## config.mk

```make
export PLATFORM = asap7
export DESIGN_NAME = note_seq_loader
export DESIGN_NICKNAME = d
export VERILOG_FILES = /design/src/rtl/note_pkg.sv /design/src/rtl/byte_timeout.sv /design/src/rtl/note_seq_loader.sv
export SDC_FILE = /design/constraint.sdc
export NUM_CORES = 1
export LEC_CHECK = 0
export BUFFER_PORTS_ARGS = -buffer_cell BUFx4_ASAP7_75t_R
export CORE_ASPECT_RATIO = 1.5
export CORE_MARGIN = 0.5
export CORE_UTILIZATION = 30
export CORNER = BC
export CTS_BUF_LIST = BUFx2_ASAP7_75t_R BUFx4_ASAP7_75t_R BUFx8_ASAP7_75t_R
export CTS_CLUSTER_SIZE = 20
export DETAILED_ROUTE_END_ITERATION = 12
export PLACE_DENSITY_LB_ADDON = 0.2
export SETUP_SLACK_MARGIN = 5.0
export SLEW_MARGIN = 15
export SYNTH_ARGS = -nofsm -noshare
export SYNTH_HDL_FRONTEND = slang
export SYNTH_SLANG_ARGS = --single-unit
```

## constraint.sdc

```tcl
# times in ps, capacitances in fF
create_clock -name i_clk -period 205 [get_ports i_clk]
set_clock_uncertainty 5 [all_clocks]
set_input_delay 41 -clock i_clk [delete_from_list [all_inputs] [get_ports i_clk]]
set_output_delay 41 -clock i_clk [all_outputs]
set_load 3 [all_outputs]
```

## src/rtl/note_pkg.sv

```systemverilog
// Shared definitions for the note-sequence memory.
// Entry layout: note in [5:0], length in [10:6], bits [15:11] reserved.
// Also holds the frame sync byte and the loader state encoding.
package note_pkg;

    localparam int NOTE_LSB = 0;
    localparam int NOTE_W   = 6;
    localparam int LEN_LSB  = 6;
    localparam int LEN_W    = 5;

    localparam logic [7:0] SEQ_SYNC_BYTE = 8'hA5;

    typedef enum logic [2:0] {
        ST_IDLE  = 3'd0,
        ST_COUNT = 3'd1,
        ST_LO    = 3'd2,
        ST_HI    = 3'd3,
        ST_WRITE = 3'd4,
        ST_CSUM  = 3'd5
    } loader_state_t;

endpackage

```

## src/rtl/byte_timeout.sv

```systemverilog
// Inter-byte timeout counter.
// Counts enabled cycles since the last clear. It pulses expire on the
// TIMEOUT_CYCLES-th consecutive enabled, uncleared cycle.
// Ports:
//   i_clk, i_rst : clock, synchronous active-high reset
//   clr          : restart the count (a byte was transferred)
//   en           : count this cycle (a frame is in progress)
//   expire       : one-cycle pulse when the limit is reached
module byte_timeout #(
    parameter int TIMEOUT_CYCLES = 1000000
) (
    input  logic i_clk,
    input  logic i_rst,
    input  logic clr,
    input  logic en,
    output logic expire
);

    localparam int CNT_W = $clog2(TIMEOUT_CYCLES + 1);

    logic [CNT_W-1:0] cnt_reg;

    // cnt_reg holds the number of idle cycles already seen, so the limit
    // is hit while the count still reads TIMEOUT_CYCLES-1.
    assign expire = en && !clr && (cnt_reg == CNT_W'(TIMEOUT_CYCLES - 1));

    always_ff @(posedge i_clk) begin
        if (i_rst || clr || !en || expire) begin
            cnt_reg <= '0;
        end else begin
            cnt_reg <= cnt_reg + 1'b1;
        end
    end

endmodule

```

## src/rtl/note_seq_loader.sv

```systemverilog
// Writer side of the note-sequence memory.
// Accepts a framed byte stream: SYNC (0xA5), COUNT N, N pairs (lo, hi)
// and, when NOTE_LOADER_CHECKSUM_EN is defined, a trailing XOR checksum.
// Each pair is written as one 16-bit entry {hi, lo} to the note RAM.
// A good frame publishes N-1 as the new sequence length; a bad or
// stalled frame pulses o_err and leaves the length untouched.
// Ports:
//   i_clk, i_rst               : clock, synchronous active-high reset
//   i_byte_valid/i_byte_data   : byte stream in, o_byte_ready handshake
//   o_ram_we/addr/wdata        : RAM write port, one pulse per entry
//   o_seq_len                  : last valid sequence index
//   o_busy                     : frame in progress (holds sequencer reset)
//   o_load_done / o_err        : commit / abort pulses
module note_seq_loader
    import note_pkg::*;
#(
    parameter int ADDR_W         = 5,
    parameter int RESET_LEN      = 15,
    parameter int TIMEOUT_CYCLES = 1000000
) (
    input  logic              i_clk,
    input  logic              i_rst,
    input  logic              i_byte_valid,
    input  logic [7:0]        i_byte_data,
    output logic              o_byte_ready,
    output logic              o_ram_we,
    output logic [ADDR_W-1:0] o_ram_addr,
    output logic [15:0]       o_ram_wdata,
    output logic [ADDR_W-1:0] o_seq_len,
    output logic              o_busy,
    output logic              o_load_done,
    output logic              o_err
);

    localparam int DEPTH = 2 ** ADDR_W;

    loader_state_t     state_reg, state_next;
    logic [ADDR_W-1:0] index_reg, index_next;
    logic [ADDR_W-1:0] last_reg, last_next;       // N-1 of the current frame
    logic [7:0]        lo_reg, lo_next;
    logic [7:0]        hi_reg, hi_next;
    logic [ADDR_W-1:0] seq_len_reg, seq_len_next;
    logic              done_reg, done_next;
    logic              err_reg, err_next;
`ifdef NOTE_LOADER_CHECKSUM_EN
    logic [7:0]        csum_reg, csum_next;
`endif

    logic transfer;
    logic expire;
    logic count_ok;

    assign o_byte_ready = (state_reg != ST_WRITE);
    assign transfer     = i_byte_valid && o_byte_ready;
    assign count_ok     = (i_byte_data != 8'd0) && ({1'b0, i_byte_data} <= 9'(DEPTH));

    assign o_ram_we    = (state_reg == ST_WRITE);
    assign o_ram_addr  = index_reg;
    assign o_ram_wdata = {hi_reg, lo_reg};
    assign o_seq_len   = seq_len_reg;
    assign o_busy      = (state_reg != ST_IDLE);
    assign o_load_done = done_reg;
    assign o_err       = err_reg;

    byte_timeout #(
        .TIMEOUT_CYCLES(TIMEOUT_CYCLES)
    ) u_timeout (
        .i_clk  (i_clk),
        .i_rst  (i_rst),
        .clr    (transfer),
        .en     (state_reg != ST_IDLE),
        .expire (expire)
    );

    always_comb begin
        state_next   = state_reg;
        index_next   = index_reg;
        last_next    = last_reg;
        lo_next      = lo_reg;
        hi_next      = hi_reg;
        seq_len_next = seq_len_reg;
        done_next    = 1'b0;
        err_next     = 1'b0;
`ifdef NOTE_LOADER_CHECKSUM_EN
        csum_next    = csum_reg;
`endif
        if (expire) begin
            // Only fires outside IDLE with no byte moving this cycle.
            err_next   = 1'b1;
            state_next = ST_IDLE;
        end else begin
            case (state_reg)
                ST_IDLE: begin
                    if (transfer && (i_byte_data == SEQ_SYNC_BYTE)) begin
                        state_next = ST_COUNT;
                    end
                end
                ST_COUNT: begin
                    if (transfer) begin
                        if (count_ok) begin
                            last_next  = ADDR_W'(i_byte_data - 8'd1);
                            index_next = '0;
                            state_next = ST_LO;
`ifdef NOTE_LOADER_CHECKSUM_EN
                            csum_next  = i_byte_data;
`endif
                        end else begin
                            err_next   = 1'b1;
                            state_next = ST_IDLE;
                        end
                    end
                end
                ST_LO: begin
                    if (transfer) begin
                        lo_next    = i_byte_data;
                        state_next = ST_HI;
`ifdef NOTE_LOADER_CHECKSUM_EN
                        csum_next  = csum_reg ^ i_byte_data;
`endif
                    end
                end
                ST_HI: begin
                    if (transfer) begin
                        hi_next    = i_byte_data;
                        state_next = ST_WRITE;
`ifdef NOTE_LOADER_CHECKSUM_EN
                        csum_next  = csum_reg ^ i_byte_data;
`endif
                    end
                end
                ST_WRITE: begin
                    index_next = index_reg + 1'b1;
                    // Comparing against N-1 avoids an extra index bit for N == DEPTH.
                    if (index_reg == last_reg) begin
`ifdef NOTE_LOADER_CHECKSUM_EN
                        state_next   = ST_CSUM;
`else
                        seq_len_next = last_reg;
                        done_next    = 1'b1;
                        state_next   = ST_IDLE;
`endif
                    end else begin
                        state_next = ST_LO;
                    end
                end
`ifdef NOTE_LOADER_CHECKSUM_EN
                ST_CSUM: begin
                    if (transfer) begin
                        if (i_byte_data == csum_reg) begin
                            seq_len_next = last_reg;
                            done_next    = 1'b1;
                        end else begin
                            err_next     = 1'b1;
                        end
                        state_next = ST_IDLE;
                    end
                end
`endif
                default: begin
                    state_next = ST_IDLE;
                end
            endcase
        end
    end

    always_ff @(posedge i_clk) begin
        if (i_rst) begin
            state_reg   <= ST_IDLE;
            index_reg   <= '0;
            last_reg    <= '0;
            lo_reg      <= '0;
            hi_reg      <= '0;
            seq_len_reg <= ADDR_W'(RESET_LEN);
            done_reg    <= 1'b0;
            err_reg     <= 1'b0;
`ifdef NOTE_LOADER_CHECKSUM_EN
            csum_reg    <= '0;
`endif
        end else begin
            state_reg   <= state_next;
            index_reg   <= index_next;
            last_reg    <= last_next;
            lo_reg      <= lo_next;
            hi_reg      <= hi_next;
            seq_len_reg <= seq_len_next;
            done_reg    <= done_next;
            err_reg     <= err_next;
`ifdef NOTE_LOADER_CHECKSUM_EN
            csum_reg    <= csum_next;
`endif
        end
    end

endmodule

```

-- Yosys cells after proc, flatten, opt, wreduce, memory -nomap -nowiden
Index checks and enable logic that the tools add are counted.
- $lt $le $gt $ge: 1
- bitwise gates (word level): 2
- reductions and logical operators: 22
- add/subtract/negate cells: 3
- equality and inequality tests: 13
- mux-type cells: 15
- operator list (kind ; count):
    $add 20x1->20 const B ; 1
    $eq 20x20->1 const B ; 1
    $pmux 3 s5 ; 1
    $mux 3 ; 4
    $reduce_and 4->1 ; 3
    $mux 5 ; 2
    $ne 2x2->1 const B ; 5
    $pmux 5 s2 ; 1
    $reduce_and 3->1 ; 3
    $eq 8x8->1 const B ; 1
    $le 8x6->1 const B ; 1
    $reduce_bool 8->1 ; 1
    $eq 3x2->1 const B ; 2
    $add 5x1->5 const B ; 1
    $eq 5x5->1 ; 1
    $logic_and 1x1->1 ; 5
    $mux 1 ; 5
    $sub 5x1->5 const B ; 1
    $mux 2 ; 2
    $eq 3x1->1 const B ; 1
    $eq 3x3->1 const B ; 1
    $logic_not 3->1 ; 1
    $logic_or 1x1->1 ; 3
    $ne 3x3->1 const B ; 1
    6 further kinds ; 8
- output and inout port bits: 31
- register bits: 56
- input bits: 11

-- Depth between registers and ports, before layout
Gate-level depths: netlist (run 1).
- word-level depth: 7
- mapped depth: 7
- mapped depth without buffers: 5

-- Modules after synthesis
Synthesis (run 1) repeated with hierarchy kept, for this count alone.
- cell total of the unflattened synthesis: 332
- area, all modules: 42.180 µm²
- modules (own cells, without submodules) (module ; times used ; cells an instance ; area each (µm²)):
    note_seq_loader ; 1 ; 219 ; 27.148
    byte_timeout ; 1 ; 113 ; 15.032

-- Least setup slack after synthesis (run 1)
No wires, ideal clock.
- path type: register to register
- start point: register u_timeout.cnt_reg[0]
- end point: register u_timeout.cnt_reg[19]
- cell stages (with the launch flop): 7
- arrival time: 209.0 ps
- required time: 185.0 ps
- buffers on the path: 1
- clock period less this slack: 229.1 ps
- path slack: -24.1 ps
- library setup time: 15.0 ps
- cells stage by stage: DFFHQNx1 > OR5x1 > OR4x1 > BUFx3 > OR4x1 > XOR2x2 > AND2x2
- word-level cells in the longest chain between the ends: 3
- elaborated cells between the ends (all ways): 4
- ends and longest elaborated chain (element ; RTL line ; source):
    start: declaration ; byte_timeout.sv:21 ; logic [CNT_W-1:0] cnt_reg;
    start signal: assignment ; byte_timeout.sv:31 ; cnt_reg <= cnt_reg + 1'b1;
    parallel branches: the longest is 3 deep, another holds $add 20x1->20 ; - ;
Several ways; the timed one is not identified.
A chain may end at the register's enable or synchronous reset.

-- Worst setup path in the final report (run 1)
- start point: register state_reg[0]
- end point: output port o_byte_ready
- word-level cells in the longest chain between the ends: 1
- ends and longest elaborated chain (element ; RTL line ; source):
    start: declaration ; note_seq_loader.sv:37 ; loader_state_t state_reg, state_next;
    start signal: assignment ; note_seq_loader.sv:180 ; state_reg <= state_next;
    $ne 3x3->1 ; note_seq_loader.sv:53 ; assign o_byte_ready = (state_reg != ST_WRITE);
    end: declaration ; note_seq_loader.sv:25 ; output logic o_byte_ready,
No other way between the ends.

==> results of run 1 <==
report_power, final:
group / total, mW / leakage [nW] / switching [mW] / internal (mW)
Clock: 0.225 / 0.638 / 0.153 / 0.0729
Combinational: 0.121 / 30.2 / 0.0571 / 0.0639
Sequential: 0.424 / 9.12 / 0.00431 / 0.420
Yosys cell counts:
| cell | instances |
|---|---|
| DFFHQNx1 | 56 |
| INVx1 | 45 |
| NAND2x1 | 40 |
| AND3x1 | 23 |
| OA211x2 | 21 |
| OR3x1 | 18 |
| BUFx2 | 15 |
| OR2x2 | 14 |
| OAI21x1 | 10 |
| XNOR2x2 | 10 |
| OR4x1 | 9 |
| NOR2x1 | 8 |
| AND2x2 | 7 |
| AOI21x1 | 5 |
| AND4x1 | 4 |
| AO21x1 | 4 |
| NAND3x1 | 4 |
| OA21x2 | 4 |
| OR5x1 | 4 |
| BUFx3 | 3 |
| OAI22x1 | 3 |
| XOR2x2 | 3 |
| AND3x2 | 1 |
| AND5x1 | 1 |
| AO32x1 | 1 |
| AOI211x1 | 1 |
| AOI221x1 | 1 |
| BUFx6f | 1 |
| NAND3x2 | 1 |
| OA31x2 | 1 |
| OA33x2 | 1 |
final timing paths:
check / start / to / slack (ps) / cells after the start
max reg2reg: u_timeout.cnt_reg[1]$_SDFF_PP0_ / u_timeout.cnt_reg[10]$_SDFF_PP0_ / -3 / 7
min reg2reg: o_seq_len[1]$_SDFFE_PP1P_ / o_seq_len[1]$_SDFFE_PP1P_ / 40 / 3
max: state_reg[0]$_SDFFE_PP0P_ / o_byte_ready / -4 / 5
min: i_rst / o_err$_SDFF_PP0_ / 2 / 2
cells by family after synthesis:
kind of cell    count (synthesis)  share of synthesized area
simple gates                  134                      0.309
flops                          56                      0.401
compound gates                 52                      0.154
xor+xnor                       13                     0.0512
buf+inv                        64                     0.0852
timing repair:
| item | in CTS | in global routing |
|---|---|---|
| hold endpoints to repair | 0 | 0 |
| pin swaps | 7 | 11 |
| setup endpoints to repair | 35 | 36 |
| cloned | 1 | 1 |
| setup buffers | 7 | 1 |
| gates resized for setup | 7 | 17 |
final cells by class:
| class | instances | share of cell area |
|---|---|---|
| inverter | 45 | 0.0372 |
| multi-input combinational | 199 | 0.401 |
| timing repair buffer | 96 | 0.181 |
| clock inverter | 3 | 0.00977 |
| tap | 104 | 0.0565 |
| clock buffer | 5 | 0.00950 |
| sequential | 56 | 0.304 |
routing by layer:
metal	track usage	vias to the layer above	share of wire
M2	0.121	1580	0.35
M4	0.0165	24	0.036
M6	0	0	0
M3	0.159	84	0.59
M5	0.0187	0	0.025
M7	0	-	0
M1	-	1232	-
==> results by group, run 1 <==
Outcome
  • Outcome: finished, violations left
  • Violated checks: setup timing

Cells and area
  • Layout area overhead: 31.9%
  • Commonest cells after routing, fill and taps aside: DFFHQNx1 (55), BUFx3 (44), INVx1 (43), BUFx4 (43), NAND2x1 (39)
  • Sequential cell area: 16.3 um^2
  • Largest register FFs: 20
  • Share of layout cells above drive strength 1: 0.431
  • Fillcell total: 709
  • Post-layout util: 0.405
  • Final cell area excluding filler cells: 53.7 um^2
  • Most common cell after layout, fill and taps aside: DFFHQNx1
  • Layout Nets: 414
  • Diode count: 0
  • Non-Filler Instances: 508
  • Area of the multi-input gates: 21.5 um^2

Synthesis
  • Count of different cell masters after synthesis: 31
  • Avg Cell Area, Syn: 0.128 um^2
  • Synth Net Count: 330
  • Gate count of the mapped netlist: 319
  • Seq/Total Area, Yosys: 0.401
  • Main area contributors after synthesis: DFFHQNx1 (40%), NAND2x1 (8.6%), OA211x2 (6.0%), AND3x1 (4.9%), INVx1 (4.8%)
  • Post-synth top area cell: DFFHQNx1
  • Synth warn: 1
  • Synth Register Bits: 56
  • Post-Syn Area: 40.7 um^2
  • Synth top area share: 0.401

Timing
  • Fmax: 4780 MHz
  • Relative slew slack: 0.866
  • Setup_tns: -36.2 ps
  • Final min period: 209 ps
  • Fin. max-slew vios: 0
  • Fin crit share: 1.02
  • Final Hold Fails: 0
  • Hold slack: 2.07 ps
  • Endpoints failing setup: 19
  • Worst Max-Slew Pin Slew: 43.0 ps
  • Final WS setup: -4.01 ps
  • RSZ-0062 raised after global routing: yes

Pwr
  • VDD IR max: 3930 uV
  • Tot Pwr: 0.771 mW
  • Power per cell area: 14400 mW/mm^2
  • Leakage: 40.0 nW

GRT
  • Global route overflow: 0
  • Total track usage: 0.0659
  • First-pass GRT wire length: 1360 um
  • Vias in the first global route: 3046
  • Pin count of the biggest net entering global routing: 33

Route
  • Post-DRT Antenna Nets: 0
  • DR pass1 iterations: 3
  • Initial DRC count: 30
  • M2 Routed Length: 287 um
  • DR DRC count: 0
  • Per-cell routed wire length: 1.62 um
  • Drt via density: 5.75
  • DR vias: 2920
  • M3 wire length: 485 um
  • M4 WL: 30 um
  • Total Wirelength: 825 um

CTS
  • CTS Hold Bufs: 0
  • Num CTS Buffers: 5
  • Clock sinks: 56
  • Clock Latency Late Sink: 47 ps
  • CTS root buf: BUFx4
  • TritonCTS clock tree: done
  • Number of buffers on the longest clock path: 2
  • Reg clk slew, reported paths: 26 ps
  • H-tree levels: 2

Placement
  • Port Buf Inserts: 41
  • DP Cell Count: 490
  • RePlAce Congestion: 0.528
  • DP Area: 50.8 um^2
  • HPWL after detailed placement: 627 um
  • Pre-CTS setup slack: -10.4 ps

Worst hold path
  • Hold Path Class: in -> reg

Worst setup path
  • Critical-path cell list: NAND2x1 -> BUFx3 -> NOR2x2 -> INVx2 -> BUFx6f
  • CP Buf/Inv Count: 3
  • CP max-delay cell: DFFHQNx2
  • CP required: 159 ps
  • Crit path max-delay family: flip-flops
  • CP max FO: 4
  • Worst setup EP type: output port
  • Critical Path Max Stage Delay: 49 ps
  • Crit path DAT: 163 ps
  • CP startpoint kind: flop
  • CP Class: reg -> out

Floorplanning
  • Core area: 133 um^2
  • # IOs: 42
  • # rows: 52
  • Chip height: 15.3 um
  • Initial Util: 0.307
  • Die width: 10.5 um
  • Die area: 160 um^2

Job
  • Max-cap violations: 0
(Power assumes the default switching activity.)
==> run 2: changes to the inputs <==
- BUFFER_PORTS_ARGS: -buffer_cell BUFx4_ASAP7_75t_R -> -buffer_cell BUFx2_ASAP7_75t_R
- CTS_BUF_LIST: BUFx2_ASAP7_75t_R BUFx4_ASAP7_75t_R BUFx8_ASAP7_75t_R -> BUFx4_ASAP7_75t_R BUFx8_ASAP7_75t_R
==> results by group, run 2 (same netlist as run 1, synthesis figures left out) <==
Worst setup path
  • CP max FO: 15 (+11)
  • Reg2Reg Depth: 6 (-1)
  • Critical-path cell list: OR5x1 -> OR4x1 -> OR4x1 -> BUFx6f -> NAND3x1 -> AND3x2
  • Worst reg-to-reg setup slack: -0.8 ps (+2 ps)
  • Crit path max-delay family: simple AND/OR/NAND/NOR gates
  • CP startpoint kind: flop
  • Worst setup EP type: flop
  • Critical Path Max Stage Delay: 40 ps (-9 ps)
  • CP required: 239 ps (+80 ps)
  • RR Startpoint: u_timeout.cnt_reg[3]$_SDFF_PP0_
  • CP Buf/Inv Count: 1 (-2)
  • Reg2Reg Capture Point: o_seq_len[4]$_SDFFE_PP0P_
  • CP Class: reg -> reg
  • Most frequent CP cell: OR4x1
  • Crit path DAT: 240 ps (+77 ps)
  • CP max-delay cell: DFFHQNx1

Placement
  • RePlAce Congestion: 0.528 (about the same)
  • HPWL after detailed placement: 616 um (-1.8%)
  • Port Buf Inserts: 41 (unchanged)
  • Pre-CTS setup slack: -8.27 ps (+2.18 ps)

Worst hold path
  • Hold Path Stages: 2 (unchanged)
  • Hold path start: i_rst
  • Hold Path Class: in -> reg
  • WHS Endpoint: o_err$_SDFF_PP0_

Timing
  • Fin. max-slew vios: 0 (unchanged)
  • Fmax: 4860 MHz (+1.6%)
  • Final min period: 206 ps (-3.26 ps)
  • Endpoints failing setup: 1 (-18)
  • RSZ-0062 raised after global routing: yes
  • Final WS setup: -0.750 ps (+3.26 ps)
  • Setup_tns: -0.750 ps (+35.5 ps)
  • Worst Max-Slew Pin Slew: 60.2 ps (+17.3 ps)
  • Final Hold Fails: 0 (unchanged)
  • Fin crit share: 1.00 (-0.0159)
  • Relative slew slack: 0.812 (-0.0539)

Cells and area
  • Commonest cells after routing, fill and taps aside: DFFHQNx1 (56), BUFx3 (45), INVx1 (44)
  • Largest register FFs: 20 (unchanged)
  • Share of layout cells above drive strength 1: 0.430 (-0.00106)
  • Post-layout util: 0.395 (-0.0100)
  • Layout area overhead: 28.7%
  • Layout Nets: 415 (+0.24%)
  • Most common cell after layout, fill and taps aside: DFFHQNx1
  • Diode count: 0 (unchanged)

Job
  • Max-cap violations: 0 (unchanged)

Outcome
  • Outcome: finished, violations left
  • Violated checks: setup timing

Floorplanning
  • Chip height: 15.3 um (unchanged)
  • Die area: 160 um^2 (unchanged)
  • Initial Util: 0.307 (unchanged)
  • Core area: 133 um^2 (unchanged)
  • Die width: 10.5 um (unchanged)
  • # rows: 52 (unchanged)
  • # IOs: 42 (unchanged)

Pwr
  • Leakage: 38.4 nW (-3.9%)
  • Tot Pwr: 0.758 mW (-1.7%)
  • VDD IR max: 3660 uV (-6.9%)
  • Power per cell area: 14500 mW/mm^2 (+0.80%)

Route
  • DR DRC count: 0 (unchanged)
  • Per-cell routed wire length: 1.60 um (-1.5%)
  • Post-DRT Antenna Nets: 0 (unchanged)
  • Drt via density: 5.81 (+1.0%)
  • Initial DRC count: 33 (+10%)
  • DR vias: 2955 (+1.2%)
  • DR pass1 iterations: 3 (unchanged)
  • Total Wirelength: 814 um (-1.3%)

CTS
  • Clock Latency Late Sink: 46 ps (about the same)
  • Num CTS Buffers: 5 (unchanged)
  • Reg clk slew, reported paths: 26 ps (about the same)
  • CTS root buf: BUFx4
  • H-tree levels: 2 (unchanged)
  • Clock sinks: 56 (unchanged)
  • TritonCTS clock tree: done
  • CTS Hold Bufs: 0 (unchanged)
  • Number of buffers on the longest clock path: 2 (unchanged)

GRT
  • Total track usage: 0.0651 (-0.000741)
  • Vias in the first global route: 2930 (-3.8%)
  • Pin count of the biggest net entering global routing: 33 (unchanged)
  • Global route overflow: 0 (unchanged)
  • First-pass GRT wire length: 1330 um (-1.8%)
run 2: through the flow:
step	cells	hold slack, ps	area [um^2]
global placement	488	39.1	49.4
floorplan	319	38.7	41.1
detailed placement	488	39.5	49.4
finish	509	2.11	52.4
global route	509	3.18	52.4
CTS	506	3.07	51.5
run 2: area by class of cell:
type / instances / area [um^2]
Clock buffer: 5 / 0.510
Clock inverter: 3 / 0.277
Fill cell: 713 / 80.3
Inverter: 45 / 2.00
Multi-Input combinational cell: 199 / 21.5
Sequential cell: 56 / 16.3
Tap cell: 104 / 3.03
Timing Repair Buffer: 97 / 8.72
run 2: what timing repair did:
action | 4_1_cts | 5_1_grt
pin swaps | 14 | 10
gates cloned | 2 | 1
setup buffers | 8 | 3
gates resized for setup | 14 | 15
setup endpoints to repair | 24 | 38
run 2: how the worst max path moves through the flow:
stage	slack (ps)	depth (start not counted)	start	end
5_1_grt	-5	6	u_timeout.cnt_reg[2]$_SDFF_PP0_	o_ram_addr[2]$_SDFFE_PP0P_
6_report	-0.8	6	u_timeout.cnt_reg[3]$_SDFF_PP0_	o_seq_len[4]$_SDFFE_PP0P_
4_1_cts	-5	5	state_reg[1]$_SDFFE_PP0P_	o_ram_we
2_1_floorplan	-24	6	u_timeout.cnt_reg[0]$_SDFF_PP0_	u_timeout.cnt_reg[19]$_SDFF_PP0_
3_5_place_dp	-8	6	u_timeout.cnt_reg[4]$_SDFF_PP0_	u_timeout.cnt_reg[15]$_SDFF_PP0_
3_3_place_gp	-7	6	u_timeout.cnt_reg[4]$_SDFF_PP0_	u_timeout.cnt_reg[15]$_SDFF_PP0_
run 2: worst reg2reg max path, stage delays in order (launching register included):
cell      delay, ps
DFFHQNx1         40
OR5x1            39
OR4x1            31
OR4x1            27
BUFx6f           19
NAND3x1          17
AND3x2           21
run 2: per-layer routing:
| layer | up-vias | wire, um | part of all wire | track usage |
|---|---|---|---|---|
| M1 | 1234 | - | - | - |
| M2 | 1589 | 286 | 0.35 | 0.121 |
| M3 | 105 | 477 | 0.59 | 0.155 |
| M4 | 27 | 29 | 0.036 | 0.0149 |
| M5 | 0 | 21 | 0.026 | 0.0202 |
| M6 | 0 | 0 | 0 | 0 |
| M7 | - | 0 | 0 | 0 |
run 2: power by group:
group / switching [mW] / internal, mW
combinational: 0.0567 / 0.0577
clock: 0.149 / 0.0701
sequential: 0.00406 / 0.420
==> run 3: changes to the inputs <==
- CELL_PAD_IN_SITES_DETAIL_PLACEMENT: default -> 0
- CELL_PAD_IN_SITES_GLOBAL_PLACEMENT: default -> 1
- HOLD_SLACK_MARGIN: default -> 8.0
==> results by group, run 3 (same netlist as run 1, synthesis figures left out) <==
Placement
  • HPWL after detailed placement: 627 um (+1.7%)
  • DP Cell Count: 492 (+0.82%)
  • DP Area: 49.6 um^2 (+0.35%)
  • Port Buf Inserts: 41 (unchanged)
  • RePlAce Congestion: 0.524 (-0.83%)

Floorplanning
  • # IOs: 42 (unchanged)
  • Die width: 10.5 um (unchanged)
  • Die area: 160 um^2 (unchanged)
  • # rows: 52 (unchanged)
  • Chip height: 15.3 um (unchanged)
  • Initial Util: 0.307 (unchanged)
  • Core area: 133 um^2 (unchanged)

Cells and area
  • Most common cell after layout, fill and taps aside: DFFHQNx1
  • Fillcell total: 727 (+2.0%)
  • Diode count: 0 (unchanged)
  • Layout Nets: 418 (+0.72%)
  • Commonest cells after routing, fill and taps aside: DFFHQNx1 (56), BUFx3 (49), INVx1 (44)
  • Largest register FFs: 20 (unchanged)
  • Share of layout cells above drive strength 1: 0.434 (+0.00419)
  • Non-Filler Instances: 512 (+0.59%)
  • Layout area overhead: 28.7% (about the same)
  • Final cell area excluding filler cells: 52.4 um^2 (about the same)

Timing
  • Endpoints failing setup: 19 (+18)
  • Final Hold Fails: 0 (unchanged)
  • RSZ-0062 raised after global routing: yes
  • Relative slew slack: 0.794 (-0.0173)
  • Fin crit share: 1.03 (+0.0221)
  • Worst Max-Slew Pin Slew: 65.8 ps (+5.55 ps)
  • Final min period: 210 ps (+4.54 ps)
  • Final WS setup: -5.29 ps (-4.54 ps)
  • Fin. max-slew vios: 0 (unchanged)
  • Hold slack: 12.5 ps (+10.4 ps)
  • Fmax: 4760 MHz (-2.2%)

Route
  • Drt via density: 5.59 (-3.7%)
  • DR pass1 iterations: 4 (+1)
  • Per-cell routed wire length: 1.63 um (+1.9%)
  • Total Wirelength: 834 um (+2.5%)
  • DR vias: 2863 (-3.1%)
  • Post-DRT Antenna Nets: 0 (unchanged)
  • DR DRC count: 0 (unchanged)
  • Initial DRC count: 47 (+42%)

CTS
  • Num CTS Buffers: 5 (unchanged)
  • Number of buffers on the longest clock path: 2 (unchanged)
  • CTS root buf: BUFx4
  • TritonCTS clock tree: done
  • Reg clk slew, reported paths: 23 ps (-2 ps)
  • Clock Latency Late Sink: 45 ps (about the same)
  • H-tree levels: 2 (unchanged)
  • Clock sinks: 56 (unchanged)

Worst setup path
  • Worst setup EP type: flop
  • Reg2Reg Depth: 6 (unchanged)
  • RR Startpoint: u_timeout.cnt_reg[4]$_SDFF_PP0_
  • CP Class: reg -> reg
  • Reg2Reg Capture Point: o_seq_len[4]$_SDFFE_PP0P_
  • CP required: 237 ps (-3 ps)
  • Worst reg-to-reg setup slack: -5 ps (-5 ps)
  • CP startpoint kind: flop
  • CP max FO: 14 (-1)
  • Crit path DAT: 242 ps (+2 ps)

GRT
  • Pin count of the biggest net entering global routing: 27 (-18%)
  • Vias in the first global route: 2938 (+0.27%)
  • Total track usage: 0.0665 (+0.00136)
  • Global route overflow: 0 (unchanged)
  • First-pass GRT wire length: 1340 um (+0.60%)

Pwr
  • Leakage: 38.2 nW (-0.59%)
  • Tot Pwr: 0.768 mW (+1.4%)
  • VDD IR max: 3600 uV (-1.6%)
  • Power per cell area: 14700 mW/mm^2 (+1.3%)

Job
  • Max-cap violations: 0 (unchanged)

Outcome
  • Violated checks: setup timing
  • Outcome: finished, violations left

Worst hold path
  • Hold path start: i_byte_data[6]
  • Hold Path Class: in -> reg
  • Hold Path Stages: 2 (unchanged)
  • WHS Endpoint: hi_reg[6]$_SDFFE_PP0P_
run 3: metrics by stage:
stage,utilization,setup TNS [ps],setup slack (ps)
floorplan,-,-238,-23.8
global placement,0.374,-71.7,-7.72
detailed placement,0.374,-96.4,-9.14
CTS,0.388,-16.0,-4.54
global route,0.395,-182,-11.2
finish,0.395,-33.5,-5.29
run 3: timing repair:
action	CTS	global route
resized for setup	11	16
endpoints found under the setup margin	33	34
hold buffers	1	0
pin swaps	1	10
gates cloned	2	1
endpoints found under the hold margin	1	0
setup buffers	5	3
run 3: final cells by class:
type | instances | area, um^2 | share of cell area
multi-input cells | 199 | 21.4 | 0.408
flip-flops and latches | 56 | 16.3 | 0.312
clock inverters | 1 | 0.0875 | 0.00167
well taps | 104 | 3.03 | 0.0579
inverters | 45 | 1.98 | 0.0378
repair buffers | 100 | 8.78 | 0.168
clock buffers | 7 | 0.787 | 0.0150
run 3: routing by layer:
layer | routed length (um) | vias up | global-route usage
M1 | - | 1240 | -
M2 | 309 | 1530 | 0.122
M3 | 473 | 69 | 0.158
M4 | 27 | 24 | 0.0167
M5 | 24 | 0 | 0.0218
M6 | 0 | 0 | 0
M7 | 0 | - | 0
run 3: worst max path at each step:
| stage | from | endpoint | slack [ps] | depth (start not counted) |
|---|---|---|---|---|
| 4_1_cts | u_timeout.cnt_reg[4]$_SDFF_PP0_ | o_seq_len[4]$_SDFFE_PP0P_ | -5 | 6 |
| 5_1_grt | state_reg[1]$_SDFFE_PP0P_ | o_byte_ready | -11 | 6 |
| 6_report | u_timeout.cnt_reg[4]$_SDFF_PP0_ | o_seq_len[4]$_SDFFE_PP0P_ | -5 | 6 |
| 3_5_place_dp | u_timeout.cnt_reg[3]$_SDFF_PP0_ | o_seq_len[0]$_SDFFE_PP1P_ | -9 | 7 |
| 3_3_place_gp | u_timeout.cnt_reg[3]$_SDFF_PP0_ | o_seq_len[3]$_SDFFE_PP1P_ | -8 | 7 |
| 2_1_floorplan | u_timeout.cnt_reg[0]$_SDFF_PP0_ | u_timeout.cnt_reg[19]$_SDFF_PP0_ | -24 | 6 |
run 3: critical path, stage by stage (launching register included):
cell and delay [ps]:
DFFHQNx1 40, OR5x1 40, OR4x1 31, OR4x1 29, BUFx6f 20, NAND3x1 11
AND3x2 21
run 3: where the power goes:
part / internal, mW / switching [mW]
registers: 0.420 / 0.00422
logic: 0.0556 / 0.0567
clock network: 0.0958 / 0.136
